### config.mk
export PLATFORM = ihp-sg13g2
export DESIGN_NAME = lcd_char_driver_flat
export DESIGN_NICKNAME = d
export VERILOG_FILES = /design/src/rtl/lcd_char_driver_if.sv /design/src/rtl/lcd_char_driver.sv /design/src/flat_wrapper.sv
export SDC_FILE = /design/constraint.sdc
export NUM_CORES = 1
export LEC_CHECK = 0
export BUFFER_PORTS_ARGS = -buffer_cell sg13g2_buf_2
export CAP_MARGIN = 10
export CORE_MARGIN = 17
export CORE_UTILIZATION = 50
export DETAILED_ROUTE_END_ITERATION = 16
export GPL_TIMING_DRIVEN = 0
export PLACE_DENSITY = 0.69
export REMOVE_ABC_BUFFERS = 1
export SYNTH_ARGS = -nofsm -noshare
export SYNTH_HDL_FRONTEND = slang
export SYNTH_SLANG_ARGS = --single-unit
### constraint.sdc
create_clock -name clk -period 1.75 [get_ports clk]
set_input_delay 0.0875 -clock clk [delete_from_list [all_inputs] [get_ports clk]]
set_output_delay 0.0875 -clock clk [all_outputs]
set_load 0.1 [all_outputs]
### src/rtl/lcd_char_driver_if.sv
// Signals shared by the LCD character driver, its upstream character source and the LCD pins.
// The master side is the driver; the slave side supplies char_in and observes the LCD bus.
interface lcd_char_driver_if;
  logic [4:0] index;
  logic [7:0] char_in;
  logic       lcd_e;
  logic       lcd_rs;
  logic       lcd_rw;
  logic [7:0] lcd_data;

  modport master (output index, lcd_e, lcd_rs, lcd_rw, lcd_data, input char_in);
  modport slave  (input index, lcd_e, lcd_rs, lcd_rw, lcd_data, output char_in);
endinterface

### src/rtl/lcd_char_driver.sv
// HD44780 16x2 character LCD driver: one-shot init sequence after reset, then refreshes
// 32 characters fetched by index from upstream, with all bus timing built from cycle counters.
module lcd_char_driver #(
  parameter int unsigned T_PWR = 750000,
  parameter int unsigned T_CMD = 2000,
  parameter int unsigned T_CLR = 82000,
  parameter int unsigned T_SU  = 2,
  parameter int unsigned T_EN  = 12
) (
  input  logic              clk,
  input  logic              rst,
  lcd_char_driver_if.master bus,
  input  logic              refresh_en,
  output logic              init_done,
  output logic              frame_done
);

  localparam int unsigned TMax0 = (T_PWR > T_CLR) ? T_PWR : T_CLR;
  localparam int unsigned TMax1 = (TMax0 > T_CMD) ? TMax0 : T_CMD;
  localparam int unsigned TMax2 = (TMax1 > T_EN) ? TMax1 : T_EN;
  localparam int unsigned TMax  = (TMax2 > T_SU) ? TMax2 : T_SU;
  localparam int unsigned CntW  = $clog2(TMax + 1);

  typedef enum logic [2:0] {
    StPwrWait, StInit, StAddr1, StLoad, StChar, StAddr2, StFrameEnd, StIdle
  } st_e;

  typedef enum logic [1:0] {PhSetup, PhPulse, PhHold, PhWait} ph_e;

  st_e            st_q, st_d;
  ph_e            ph_q, ph_d;
  logic [CntW-1:0] cnt_q, cnt_d, lim;
  logic [1:0]     step_q, step_d;
  logic [4:0]     idx_q, idx_d;
  logic           rs_q, rs_d;
  logic [7:0]     data_q, data_d;
  logic           e_q, e_d;
  logic           init_q, init_d;
  logic           fd_q, fd_d;
  logic           in_xfer, is_clr, cnt_hit, xfer_done, start_cmd;
  logic [7:0]     cmd;

  function automatic logic [7:0] init_cmd(input logic [1:0] step);
    logic [7:0] c;
    case (step)
      2'd0:    c = 8'h38;
      2'd1:    c = 8'h0C;
      2'd2:    c = 8'h06;
      default: c = 8'h01;
    endcase
    return c;
  endfunction

  assign in_xfer   = st_q inside {StInit, StAddr1, StChar, StAddr2};
  assign is_clr    = (st_q == StInit) && (step_q == 2'd3);
  assign cnt_hit   = (cnt_q == lim);
  assign xfer_done = in_xfer && (ph_q == PhWait) && cnt_hit;

  always_comb begin
    lim = '0;
    case (ph_q)
      PhSetup: lim = CntW'(T_SU - 1);
      PhPulse: lim = CntW'(T_EN - 1);
      PhHold:  lim = CntW'(T_SU - 1);
      default: lim = is_clr ? CntW'(T_CLR - 1) : CntW'(T_CMD - 1);
    endcase
  end

  always_comb begin
    st_d      = st_q;
    ph_d      = ph_q;
    cnt_d     = cnt_q + CntW'(1);
    step_d    = step_q;
    idx_d     = idx_q;
    rs_d      = rs_q;
    data_d    = data_q;
    init_d    = init_q;
    start_cmd = 1'b0;
    cmd       = 8'h00;

    if (in_xfer && cnt_hit && (ph_q != PhWait)) begin
      ph_d  = ph_e'(ph_q + 2'd1);
      cnt_d = '0;
    end

    unique case (st_q)
      StPwrWait: begin
        if (cnt_q == CntW'(T_PWR - 1)) begin
          st_d      = StInit;
          step_d    = 2'd0;
          start_cmd = 1'b1;
          cmd       = init_cmd(2'd0);
        end
      end
      StInit: begin
        if (xfer_done) begin
          start_cmd = 1'b1;
          if (step_q == 2'd3) begin
            init_d = 1'b1;
            st_d   = StAddr1;
            cmd    = 8'h80;
          end else begin
            step_d = step_q + 2'd1;
            cmd    = init_cmd(step_q + 2'd1);
          end
        end
      end
      StAddr1: begin
        if (xfer_done) begin
          st_d  = StLoad;
          idx_d = 5'd0;
          cnt_d = '0;
        end
      end
      // Upstream answers one cycle after index moves, so char_in is valid in the 2nd cycle.
      StLoad: begin
        if (cnt_q == CntW'(1)) begin
          st_d   = StChar;
          rs_d   = 1'b1;
          data_d = bus.char_in;
          ph_d   = PhSetup;
          cnt_d  = '0;
        end
      end
      StChar: begin
        if (xfer_done) begin
          cnt_d = '0;
          if (idx_q == 5'd15) begin
            st_d      = StAddr2;
            start_cmd = 1'b1;
            cmd       = 8'hC0;
          end else if (idx_q == 5'd31) begin
            st_d = StFrameEnd;
          end else begin
            st_d  = StLoad;
            idx_d = idx_q + 5'd1;
          end
        end
      end
      StAddr2: begin
        if (xfer_done) begin
          st_d  = StLoad;
          idx_d = 5'd16;
          cnt_d = '0;
        end
      end
      StFrameEnd: begin
        cnt_d = '0;
        if (refresh_en) begin
          st_d      = StAddr1;
          start_cmd = 1'b1;
          cmd       = 8'h80;
        end else begin
          st_d = StIdle;
        end
      end
      StIdle: begin
        cnt_d = '0;
        if (refresh_en) begin
          st_d      = StAddr1;
          start_cmd = 1'b1;
          cmd       = 8'h80;
        end
      end
      default: st_d = StPwrWait;
    endcase

    // rs/data only ever change here or in StLoad, i.e. on entry to SETUP.
    if (start_cmd) begin
      rs_d   = 1'b0;
      data_d = cmd;
      ph_d   = PhSetup;
      cnt_d  = '0;
    end
  end

  assign e_d  = (st_d inside {StInit, StAddr1, StChar, StAddr2}) && (ph_d == PhPulse);
  assign fd_d = (st_d == StFrameEnd);

  always_ff @(posedge clk or negedge rst) begin
    if (!rst) begin
      st_q   <= StPwrWait;
      ph_q   <= PhSetup;
      cnt_q  <= '0;
      step_q <= 2'd0;
      idx_q  <= 5'd0;
      rs_q   <= 1'b0;
      data_q <= 8'h00;
      e_q    <= 1'b0;
      init_q <= 1'b0;
      fd_q   <= 1'b0;
    end else begin
      st_q   <= st_d;
      ph_q   <= ph_d;
      cnt_q  <= cnt_d;
      step_q <= step_d;
      idx_q  <= idx_d;
      rs_q   <= rs_d;
      data_q <= data_d;
      e_q    <= e_d;
      init_q <= init_d;
      fd_q   <= fd_d;
    end
  end

  assign bus.index    = idx_q;
  assign bus.lcd_e    = e_q;
  assign bus.lcd_rs   = rs_q;
  assign bus.lcd_rw   = 1'b0;
  assign bus.lcd_data = data_q;
  assign init_done    = init_q;
  assign frame_done   = fd_q;

endmodule

### src/flat_wrapper.sv
// flat-port wrapper written by rule: the top's interface ports become plain ports
module lcd_char_driver_flat 
#(
  parameter int unsigned T_PWR = 750000,
  parameter int unsigned T_CMD = 2000,
  parameter int unsigned T_CLR = 82000,
  parameter int unsigned T_SU  = 2,
  parameter int unsigned T_EN  = 12
)
  (clk, rst, refresh_en, init_done, frame_done, bus_index, bus_lcd_e, bus_lcd_rs, bus_lcd_rw, bus_lcd_data, bus_char_in);
  lcd_char_driver_if bus_i ();
  input  logic clk;
  input  logic rst;
  input  logic refresh_en;
  output logic init_done;
  output logic frame_done;
  output wire logic [$bits(bus_i.index)-1:0] bus_index;
  output wire logic [$bits(bus_i.lcd_e)-1:0] bus_lcd_e;
  output wire logic [$bits(bus_i.lcd_rs)-1:0] bus_lcd_rs;
  output wire logic [$bits(bus_i.lcd_rw)-1:0] bus_lcd_rw;
  output wire logic [$bits(bus_i.lcd_data)-1:0] bus_lcd_data;
  input wire logic [$bits(bus_i.char_in)-1:0] bus_char_in;
  assign bus_index = bus_i.index;
  assign bus_lcd_e = bus_i.lcd_e;
  assign bus_lcd_rs = bus_i.lcd_rs;
  assign bus_lcd_rw = bus_i.lcd_rw;
  assign bus_lcd_data = bus_i.lcd_data;
  assign bus_i.char_in = bus_char_in;
  lcd_char_driver #(.T_PWR(T_PWR), .T_CMD(T_CMD), .T_CLR(T_CLR), .T_SU(T_SU), .T_EN(T_EN)) u_core (.clk(clk), .rst(rst), .bus(bus_i), .refresh_en(refresh_en), .init_done(init_done), .frame_done(frame_done));
endmodule
* Word level (Yosys, flattened, before mapping)
Index checks and enable logic that the tools add are counted.
** Operators by class
- Add/sub/neg operators :: 4
- Eq/ne operators :: 33
- Mux-type cells :: 52
- Reductions and logical operators :: 23
** Operator list (number)
- $mux W20 :: 4
- $mux W8 :: 8
- $pmux W20 S3 :: 1
- $pmux W20 S2 :: 1
- $pmux W8 S4 :: 1
- $mux W3 :: 10
- $mux W5 :: 5
- $eq A3 B3 Y1 const B :: 7
- $pmux W3 S7 :: 1
- $add A20 B1 Y20 const B :: 1
- $eq A20 B1 Y1 const B :: 1
- $eq A20 B20 Y1 :: 1
- $eq A20 B20 Y1 const B :: 1
- $pmux W6 S3 :: 1
- $mux W17 :: 1
- $pmux W5 S3 :: 1
- $mux W2 :: 7
- $ne A2 B1 Y1 const B :: 5
- $eq A3 B2 Y1 const B :: 3
- $eq A2 B2 Y1 const B :: 4
- $mux W1 :: 8
- $ne A2 B2 Y1 const B :: 4
- $reduce_bool A4 Y1 :: 2
- $eq A2 B1 Y1 const B :: 3
- 19 further kinds :: 31
** Word-level totals
- Flip-flop bits (word level) :: 44
- Input bits :: 11
- Word-level logic and storage cells :: 122

* Logic depth before layout (Yosys ltp)
Gate-level depths: netlist of the first run.
- Depth after elaboration :: 13
- Gate-level depth with buffers :: 10
- Gate-level depth less buffers :: 7

* Least setup slack after synthesis of the first run
OpenSTA, ideal clock, no wires.
- Path kind :: flip-flop to flip-flop
- Start point :: register u_core.idx_q[0] (netlist: u_core.bus.index[0])
- End point :: register u_core.data_q[1] (netlist: u_core.bus.lcd_data[1])
- Arrival time :: 1.504 ns
- Data required time :: 1.622 ns
- Setup slack :: 0.118 ns
- Stages on the path, launching flop included :: 9
- Path through :: dfrbpq_1 nand4_1 nor3_1 a21oi_1 nor2_1 a221oi_1 buf_4 and2_2 a22oi_1
** Between the ends
- Word-level cells in the longest chain between the ends :: 6
- Elaborated cells on any way between the ends :: 8
- Classes of those cells :: eq/ne (1); mux (4); reduce/logical (3)
** Ends and longest elaborated chain
- from (decl) :: RTL line lcd_char_driver.sv:34 : logic [4:0] idx_q, idx_d;
- from (signal assigned) :: RTL line lcd_char_driver.sv:197 : idx_q <= idx_d;
- $eq A5 B4 Y1 (*) :: RTL line lcd_char_driver.sv:128 : if (idx_q == 5'd15) begin
- $mux W1 (*) :: RTL line lcd_char_driver.sv:128
- $mux W1 (*) :: RTL line lcd_char_driver.sv:126 : if (xfer_done) begin
- $pmux W1 S4 (*) :: RTL line lcd_char_driver.sv:86 : unique case (st_q)
- $reduce_bool A2 Y1 (no source line)
- $reduce_and A2 Y1 (no source line)
- to (signal assigned) :: RTL line lcd_char_driver.sv:199 : data_q <= data_d;
- to (decl) :: RTL line lcd_char_driver.sv:36 : logic [7:0] data_q, data_d;
Every way passes the cells marked *; elsewhere a longest branch is shown, timed or not.
A chain may end at the register's enable or synchronous reset.

* Final worst setup path of the first run
- Start point :: register u_core.cnt_q[8]
- End point :: register u_core.data_q[0] (netlist: u_core.bus.lcd_data[0])
** Between the ends
- Word-level cells in the longest chain between the ends :: 6
- Elaborated cells on any way between the ends :: 15
- Classes of those cells :: eq/ne (3); mux (8); reduce/logical (4)
** Ends and longest elaborated chain
- from (decl) :: RTL line lcd_char_driver.sv:32 : logic [CntW-1:0] cnt_q, cnt_d, lim;
- from (signal assigned) :: RTL line lcd_char_driver.sv:195 : cnt_q <= cnt_d;
- $eq A20 B20 Y1 :: RTL line lcd_char_driver.sv:56 : assign cnt_hit = (cnt_q == lim);
- $logic_and A1 B1 Y1 :: RTL line lcd_char_driver.sv:57 : assign xfer_done = in_xfer && (ph_q == PhWait) && cnt_hit;
- $mux W1 (on tied branches) :: RTL line lcd_char_driver.sv:96, lcd_char_driver.sv:126
- $pmux W1 S4 :: RTL line lcd_char_driver.sv:86
- $reduce_bool A2 Y1 (no source line)
- $reduce_and A2 Y1 (no source line)
Parallel ways exist; a longest one is shown, timed or not.

==> metrics list, run 1 <==
- The flow ran to the end, and the final reports show no timing, DRC or antenna violations.
- After detailed routing, the wire length on Metal2 is 4000 um.
* GR Metal2 Demand/Resource: approximately 17%
* Number of rows created at floorplan: 24
- Subtracting the final worst setup slack from the clock period gives approximately 1.6 ns.
- Dominant cell type by area after synthesis: sg13g2_dfrbpq_1
- In this run the vertical extent of the chip is 129 um.
- Cell-by-cell trace of the critical path: nor4_2, nand3_1, mux2_1, nor4_2, buf_4, a221oi_1, buf_2, buf_4, o21ai_1, a22oi_1
- Cell leakage power: roughly 240 nW
- Dividing the detail-routed wire length by the instance count gives around 25 um.
- Antenna-violating nets left: 0
- The post-route netlist has between 15 and 20% of its cells at a drive strength greater than 1.
- Transition time at the pin with the least slew margin: between 0.3 and 0.4 ns
- Clock buffer count from CTS: 9
* Relative area change from synthesis to final layout: 11.3%
* Count of routing violations after the opening detailed-route iteration: approximately 110
* Area share of the leading cell type in the synthesized netlist: just under 50%
- Routing layer with the top usage in global route: Metal2
* Synthesized flop and latch total: 44
* # placed instances: a little over 300
- Among all stages on the critical path, the largest delay is contributed by sg13g2_dfrbpq_1.
* Startpoint Class: flop
* Class of the most critical hold timing path: in -> reg
- Total power for the finished layout comes to approximately 0.0018 W.
* Commonest register cell after synthesis: sg13g2_dfrbpq_1
* H-tree depth reported by CTS: 3
- Between clock sinks in the finished design, the worst skew comes to 0.00972 ns.
* Detailed placement HPWL: about 6000 um
- Wires add up to around 8000 um.
- The worst hold path passes through 3 cells.
- Summing all non-filler instances in the final layout gives an area of between 0.004 and 0.005 mm^2.
- Detailed Routing Iterations Pass 1: 4
* Fmax: between 0.6 and 0.7 GHz
- IR analysis of the VDD net gives a maximum drop of 3840 uV.
* Path depth of the worst reg2reg path: 10
* Maximum number of pins on one net before global-route repair: 9
* Clock tree root driver cell: sg13g2_buf_4
* ANT cells: 0
- After synthesis, the mean cell area works out to 16.1 um^2.
- Arrival time of the worst setup path: roughly 1.8 ns
- The worst register-to-register path begins at u_core.cnt_q[8].
* Wire length of the first global-routing pass: roughly 13000 um
- The clock passes through at most 2 buffers.
* Total cell area at the placement stage: around 0.0047 mm^2
- For the worst-skew pair, the clock arrives at the later sink with an insertion delay of 0.24 ns.
* Layout Nets: approximately 340
- Clock sink total: 44
* Cell types occupying the most area after synthesis: sg13g2_dfrbpq_1 48%, sg13g2_nor2_1 6.1%, sg13g2_nand2_1 4.2%
- Number of setup violations in the final report: 0
- Worst Setup Slack, final: ~0.11 ns
* Boundary pin count: 29
- Commonest cells in the netlist: 44 x sg13g2_dfrbpq_1, 38 x sg13g2_nor2_1, 26 x sg13g2_nand2_1
* Starting density of the core: around 53%
- For this run, the register share of the synthesized area comes to 48.0%.
* Number of max-cap violations: 0
- For this run, global-route usage on Metal3 was measured as roughly an eighth.
* Routed length on Metal4: roughly 360 um
* Period utilisation layout: 93.7%
- Measured against its own limit, the worst slew margin works out to a little over four fifths.
- Last weighted congestion value of the routability-driven placer: 0.468
- Maximum fanout encountered on the critical timing path: 5
- The cell count after synthesis came out at between 200 and 300.
- Before CTS, the worst setup slack after placement is -0.288 ns.
* Worst setup startpoint: u_core.cnt_q[8]
* Final number of max-transition violations: 0
- Area enclosed by the die boundary: 0.0166 mm^2
* Initial antenna violation count: 0
- Overflow left after global routing: 0
- Netlist area before placement: about 0.0045 mm^2
* Most frequently used cell type in the post-synthesis netlist: sg13g2_dfrbpq_1
- Via count of the first global-routing pass: ~2200
* Worst endpoint required time: ~1.9 ns
* Critical path class: reg -> reg
- Routing usage on Metal4: less than 1%
* Register-to-register path setup slack: ~0.11 ns
- After clock tree synthesis, the clock-pin slew on the worst setup and hold paths is ~0.040 ns.
- Nature of the critical path endpoint: flop
- Placeable Area: between 0.008 and 0.009 mm^2
- Final standard cell utilization of the core: about three fifths
* Synth cell types: 33
- Count of synthesis-stage warnings from yosys: 1
* Power per cell area: between 300 and 400 mW/mm^2
* Die W: around 130 um
- Final-report hold violation count: 0
- Dividing the detail-routed via count by the number of cells gives 6.51.
- The number of buffers and inverters on the critical path is 3.
- For hold timing, the worst endpoint is u_core.bus.lcd_data[7].
- TritonCTS clock tree: built
* Max-fanout violation count: 0
- Broken down by cell family, the worst path's largest delay share belongs to simple AND/OR/NAND/NOR gates.
* Metal3 WL: 3780 um
- The count of cells in the finished layout, fillers not included, comes to 332.
- Global routing used 7.11% of the available tracks across all layers.
* Port Buffers: 27
- The startpoint identified for the worst hold timing path is refresh_en.
- Number of tap cells added at floorplan: 0
* Critical Path Max Stage Delay: about 0.23 ns
- After detailed routing, the number of remaining DRC violations is 0.
* Total vias in the final route: between 2000 and 2500
- Worst R2R End: u_core.bus.lcd_data[0]
## worst max-delay path by stage
stage | endpoint | cells past startpoint | slack, ns
floorplan | u_core.bus.lcd_data[0] | 7 | 0.04
global placement | u_core.bus.lcd_data[6] | 7 | -0.39
detailed placement | u_core.bus.lcd_data[3] | 11 | -0.29
CTS | u_core.bus.lcd_e | 10 | 0.05
global route | u_core.bus.lcd_e | 8 | -0.02
finish | u_core.bus.lcd_data[0] | 10 | 0.11
## logic make-up after synthesis
logic type	share of synthesized area, %
compound gates	11.0
xor+xnor	6.79
buf+inv	4.08
flops	48.0
mux	2.02
other cells	0.162
simple gates	27.9
## layout make-up
| type | instances | area, um^2 |
|---|---|---|
| Fill cell | 469 | 3540 |
| Clock inverter | 4 | 21.8 |
| Tie cell | 1 | 7.26 |
| Multi-Input combinational cell | 210 | 2160 |
| Inverter | 15 | 81.6 |
| Sequential cell | 44 | 2160 |
| Timing Repair Buffer | 49 | 435 |
| Clock buffer | 9 | 131 |
## sequential cells by signal, indices dropped and copies added, names as in the netlist
signal / cells
u_core.bus.index: 5
u_core.bus.lcd_data: 8
u_core.bus.lcd_e: 1
u_core.bus.lcd_rs: 1
u_core.cnt_q: 20
u_core.frame_done: 1
u_core.init_done: 1
u_core.ph_q: 2
u_core.st_q: 3
u_core.step_q: 2
## report_power, final
| part | internal, W | switching, W |
|---|---|---|
| Combinational | 0.0000126 | 0.0000348 |
| Sequential | 0.00132 | 0.000000894 |
| Clock | 0.000196 | 0.000228 |
| Total | 0.00153 | 0.000263 |
## tightest hold or removal path: stages
cell and delay [ns]:
sg13g2_buf_2 0.08, sg13g2_nand2_1 0.04, sg13g2_o21ai_1 0.04
## metrics by stage
stage	hold WS [ns]	setup TNS [ns]
after floorplan	0.183	0
after global placement	0.276	-4.38
after detailed placement	0.277	-2.78
after CTS	0.0357	0
after global routing	0.0362	-0.0342
final	0.0541	0
## repair_timing
item,4_1_cts,5_1_grt
pin swaps,2,3
setup buffers,4,5
hold buffers,0,0
resized for setup,4,6
hold endpoints to repair,0,0
setup endpoints to repair,16,15
## routing by layer
metal   vias to the layer above  share of wire (%)
Metal1                     1105                  -
Metal2                      994                 49
Metal3                       63                 46
Metal4                        0                4.4
Metal5                        -                  0
## cells in the final DEF, fill, tap and decap left out
cell             count
sg13g2_mux2_1        5
sg13g2_buf_1        17
sg13g2_nor4_2        4
sg13g2_nand4_1      14
sg13g2_inv_1        19
sg13g2_xor2_1       11
sg13g2_a221oi_1      3
sg13g2_nor4_1        3
sg13g2_o21ai_1      14
sg13g2_nand2b_1      5
sg13g2_and3_1        5
sg13g2_nor3_1        5
sg13g2_buf_4        13
sg13g2_dfrbpq_2      2
sg13g2_nor2b_1       2
sg13g2_a22oi_1       7
sg13g2_xnor2_1      10
sg13g2_buf_2        28
sg13g2_and2_2        1
sg13g2_nor2_1       37
sg13g2_and4_1        2
sg13g2_and2_1        8
sg13g2_or3_1         2
sg13g2_a21oi_1      16
sg13g2_tielo         1
sg13g2_nor3_2        2
sg13g2_nor2_2        2
sg13g2_nand2_1      26
sg13g2_or2_1         5
sg13g2_dfrbpq_1     42
sg13g2_a21o_1        8
sg13g2_or4_1         2
sg13g2_nand3_1      10
sg13g2_nand3b_1      1
Note: power is estimated with default switching activity, not from simulation.
==> inputs of run 2 (changes only) <==
--- a/config.mk
+++ b/config.mk
@@ -10,7 +10,6 @@
 export CORE_MARGIN = 17
 export CORE_UTILIZATION = 50
 export DETAILED_ROUTE_END_ITERATION = 16
-export GPL_TIMING_DRIVEN = 0
 export PLACE_DENSITY = 0.69
 export REMOVE_ABC_BUFFERS = 1
 export SYNTH_ARGS = -nofsm -noshare
==> run 2 against run 1 <==
Clock skew shrank 0.0041 ns. Cell count grew 1.5%. Global-route usage shrank 0.18 points. Non-clock buffer count rose by 5. Highest routed layer is now Metal5.
==> metrics list, run 2 (synthesized netlist as in run 1, its figures left out) <==
- The share of layout cells above drive strength 1 was 13.4% (-2.3 points).
* ANT cells: 0 (unchanged)
- CP Depth: 9 (-1)
- Max-fanout violation count: 0 (unchanged)
- The via count of the first global-routing pass came to 2171 (-2.3%).
* Total cell area at the placement stage: 0.00482 mm^2 (+1.7%)
- Overall power consumption: 0.00178 W (-0.66%)
- Transition time at the pin with the least slew margin: 0.383 ns (+0.00522 ns)
- The number of routed nets with antenna violations is 0 (unchanged).
* Final-report hold violation count: 0 (unchanged)
- Run status: complete, no violations
* Tightest hold margin: 0.0463 ns (-0.00784 ns)
- The maximum number of pins on one net before global-route repair is 9 (unchanged).
- The design internal power was 0.00153 W (about the same).
- The die width is 129 um (unchanged).
* Maximum fanout encountered on the critical timing path: 6 (+1)
- Per-cell routed wire length: 23.5 um (-4.0%)
- The starting density of the core came to 52.6% (unchanged).
- Crit path to: u_core.bus.lcd_e
- Among all stages on the critical path, the largest delay is contributed by sg13g2_dfrbpq_1.
- STA classifies the critical path startpoint as a flop.
* Relative area change from synthesis to final layout: 11.2%
- The number of antenna violations at the first check in global routing came to 0 (unchanged).
- Finished Layout Cells: 337 (+1.5%)
* Number of max-cap violations: 0 (unchanged)
- Clock sink total: 44 (unchanged)
- The arrival time of data at the critical path endpoint is 1.70 ns (-0.05 ns).
* Count of routing violations after the opening detailed-route iteration: 113 (+5.6%)
- The final net count is 346 (+1.5%).
* Clock buffer count from CTS: 9 (unchanged)
* Critical path class: reg -> reg
* Period utilisation layout: 91.9% (-1.8 points)
* Critical Path Max Stage Delay: 0.23 ns (about the same)
- Register with the highest flop count: u_core.cnt_q
* Insertion delay of the later-clocked pin in the worst-skew pair: 0.23 ns (about the same)
- Detailed Routing Iterations Pass 1: 4 (unchanged)
- Path depth of the worst reg2reg path: 9 (-1)
- The power per cell area came to 357 mW/mm^2 (-0.55%).
* Max Buffers Root-to-Sink: 2 (unchanged)
- Wire length of the first global-routing pass: 12800 um (-2.4%)
- Headroom to the max-slew limit: 84.7% (-0.21 points)
- The count of unresolved DRC violations after routing was 0 (unchanged).
* Sequential cell fraction of total power: 74.3% (+0.5 points)
- The total number of placement rows came to 24 (unchanged).
- The number of I/O port buffers is 27 (unchanged).
- Summed area of non-filler cells in the final layout: 0.00499 mm^2 (-0.11%)
- All-layer global routing usage: 6.92% (-0.18 points)
- In this design, the largest share of critical-path delay is due to simple AND/OR/NAND/NOR gates.
* Combined buffer and inverter count along the critical path: 2 (-1)
- Nature of the critical path endpoint: flop
- Commonest non-fill, non-tap cells in the layout: 44 x sg13g2_dfrbpq_1, 38 x sg13g2_nor2_1, 29 x sg13g2_buf_2
- The combinational power share was 2.6% (about the same).
- Most common cell after layout, fill and taps aside: sg13g2_dfrbpq_1
* Fmax: 0.622 GHz (+2.0%)
- The weighted congestion at the end of routability-driven global placement came to 0.468 (-0.13%).
* Proportion of total power due to net switching: 14.1% (-0.57 points)
* Vias per cell: 6.28 (-3.6%)
* TritonCTS clock tree: built
- The critical path starts at u_core.cnt_q[7].
* Vertical die dimension: 129 um (unchanged)
- Power share of the clock group: 23.1% (-0.5 points)
- The flip-flop count of the largest register, all copies and words added came to 20 (unchanged).
- The endpoint identified for the worst register-to-register timing path is u_core.bus.lcd_e.
- Placeable Area: 0.00853 mm^2 (unchanged)
- The aggregate global routing overflow is 0 (unchanged).
* Clock-pin slew on the worst setup and hold paths: 0.04 ns (about the same)
- The worst voltage drop across the vdd grid was 4170 uV (+8.4%).
* Worst endpoint required time: 1.84 ns (-0.02 ns)
- Cell-by-cell trace of the critical path: nor4_2, buf_1, nand4_1, nor2_1, buf_1, o21ai_1, a21oi_1, nand4_1, a221oi_1
* Number of setup violations in the final report: 0 (unchanged)
- Boundary pin count: 29 (unchanged)
- The via count came to 2115 (-2.2%).
- Clock tree root driver cell: sg13g2_buf_4
- The switching power total is 0.000251 W (-4.5%).
* Final critical-path required period: 1.61 ns (-0.0322 ns)
- The instance count after placement with tap cells included came to 321 (+3.2%).
* Detailed placement HPWL: 6220 um (+2.4%)
- The die outline area came to 0.0166 mm^2 (unchanged).
- The number of H-tree levels came to 3 (unchanged).
- Cell leakage power: 245 nW (+1.5%)
- The tap cell count came to 0 (unchanged).
* Cts hold-fix bufs: 0 (unchanged)
- The setup slack of the worst register-to-register path was 0.14 ns (+0.03 ns).
- Wirelength, routed: 7930 um (-2.5%)
* Final number of max-transition violations: 0 (unchanged)
- The core occupancy in the finished layout came to 58.5% (-0.064 points).
- In this run the worst hold path is classified as in -> reg.
- The worst clock skew on the final layout was 0.00558 ns (-0.00415 ns).
- In this run the critical register-to-register path is launched from u_core.cnt_q[7].
[run 2: worst min-delay path by stage]
stage	start	endpoint	slack [ns]	cells after the start
after detailed placement	u_core.init_done	u_core.init_done	0.28	1
final	refresh_en	u_core.bus.lcd_data[7]	0.05	3
after global routing	refresh_en	u_core.bus.lcd_data[7]	0.03	3
after global placement	u_core.init_done	u_core.init_done	0.28	1
after CTS	refresh_en	u_core.bus.lcd_data[7]	0.03	3
after floorplan	rst	u_core.bus.index[0]	0.18	0
[run 2: power groups by stage]
stage / Combinational, W / Clock (W) / Sequential, W
2_1_floorplan: 0.00000784 / 0 / 0.00135
3_3_place_gp: 0.0000467 / 0 / 0.00134
5_1_grt: 0.0000498 / 0.000466 / 0.00132
3_5_place_dp: 0.0000467 / 0 / 0.00134
4_1_cts: 0.0000469 / 0.000428 / 0.00132
6_report: 0.0000462 / 0.000413 / 0.00133
[run 2: metal layers]
layer | share of wire (%) | vias up | GRT usage, % | wire, um
Metal1 | - | 1126 | - | -
Metal2 | 50 | 941 | 16.3 | 3930
Metal5 | 0.20 | - | 0 | 16
Metal4 | 3.9 | 2 | 0.575 | 308
Metal3 | 46 | 46 | 11.5 | 3670
[run 2: per-stage QoR]
stage                     setup slack [ns]  setup TNS (ns)
after floorplan                     0.0426               0
after global placement               0.159               0
after detailed placement             0.152               0
after CTS                            0.131               0
after global routing              -0.00508        -0.00673
final                                0.142               0
[run 2: repair_timing]
item                                   in CTS  in global routing
gates resized for setup                     0                  1
setup endpoints to repair                   0                  8
endpoints found under the hold margin       0                  0
setup buffers                               0                  3
[run 2: cell type report]
cell class,count,area (um^2)
Sequential cell,44,2160
Inverter,15,81.6
Clock buffer,9,131
Multi-Input combinational cell,210,2140
Clock inverter,4,21.8
Fill cell,460,3540
Timing Repair Buffer,54,452
Tie cell,1,7.26
[run 2: worst reg2reg max path: cells and delay by family (launching register included)]
kind | cells | stage delay, ns
and+or+nand+nor | 4 | 0.63
AOI/OAI and AO/OA | 3 | 0.36
buffers and inverters | 2 | 0.26
DFF | 1 | 0.23
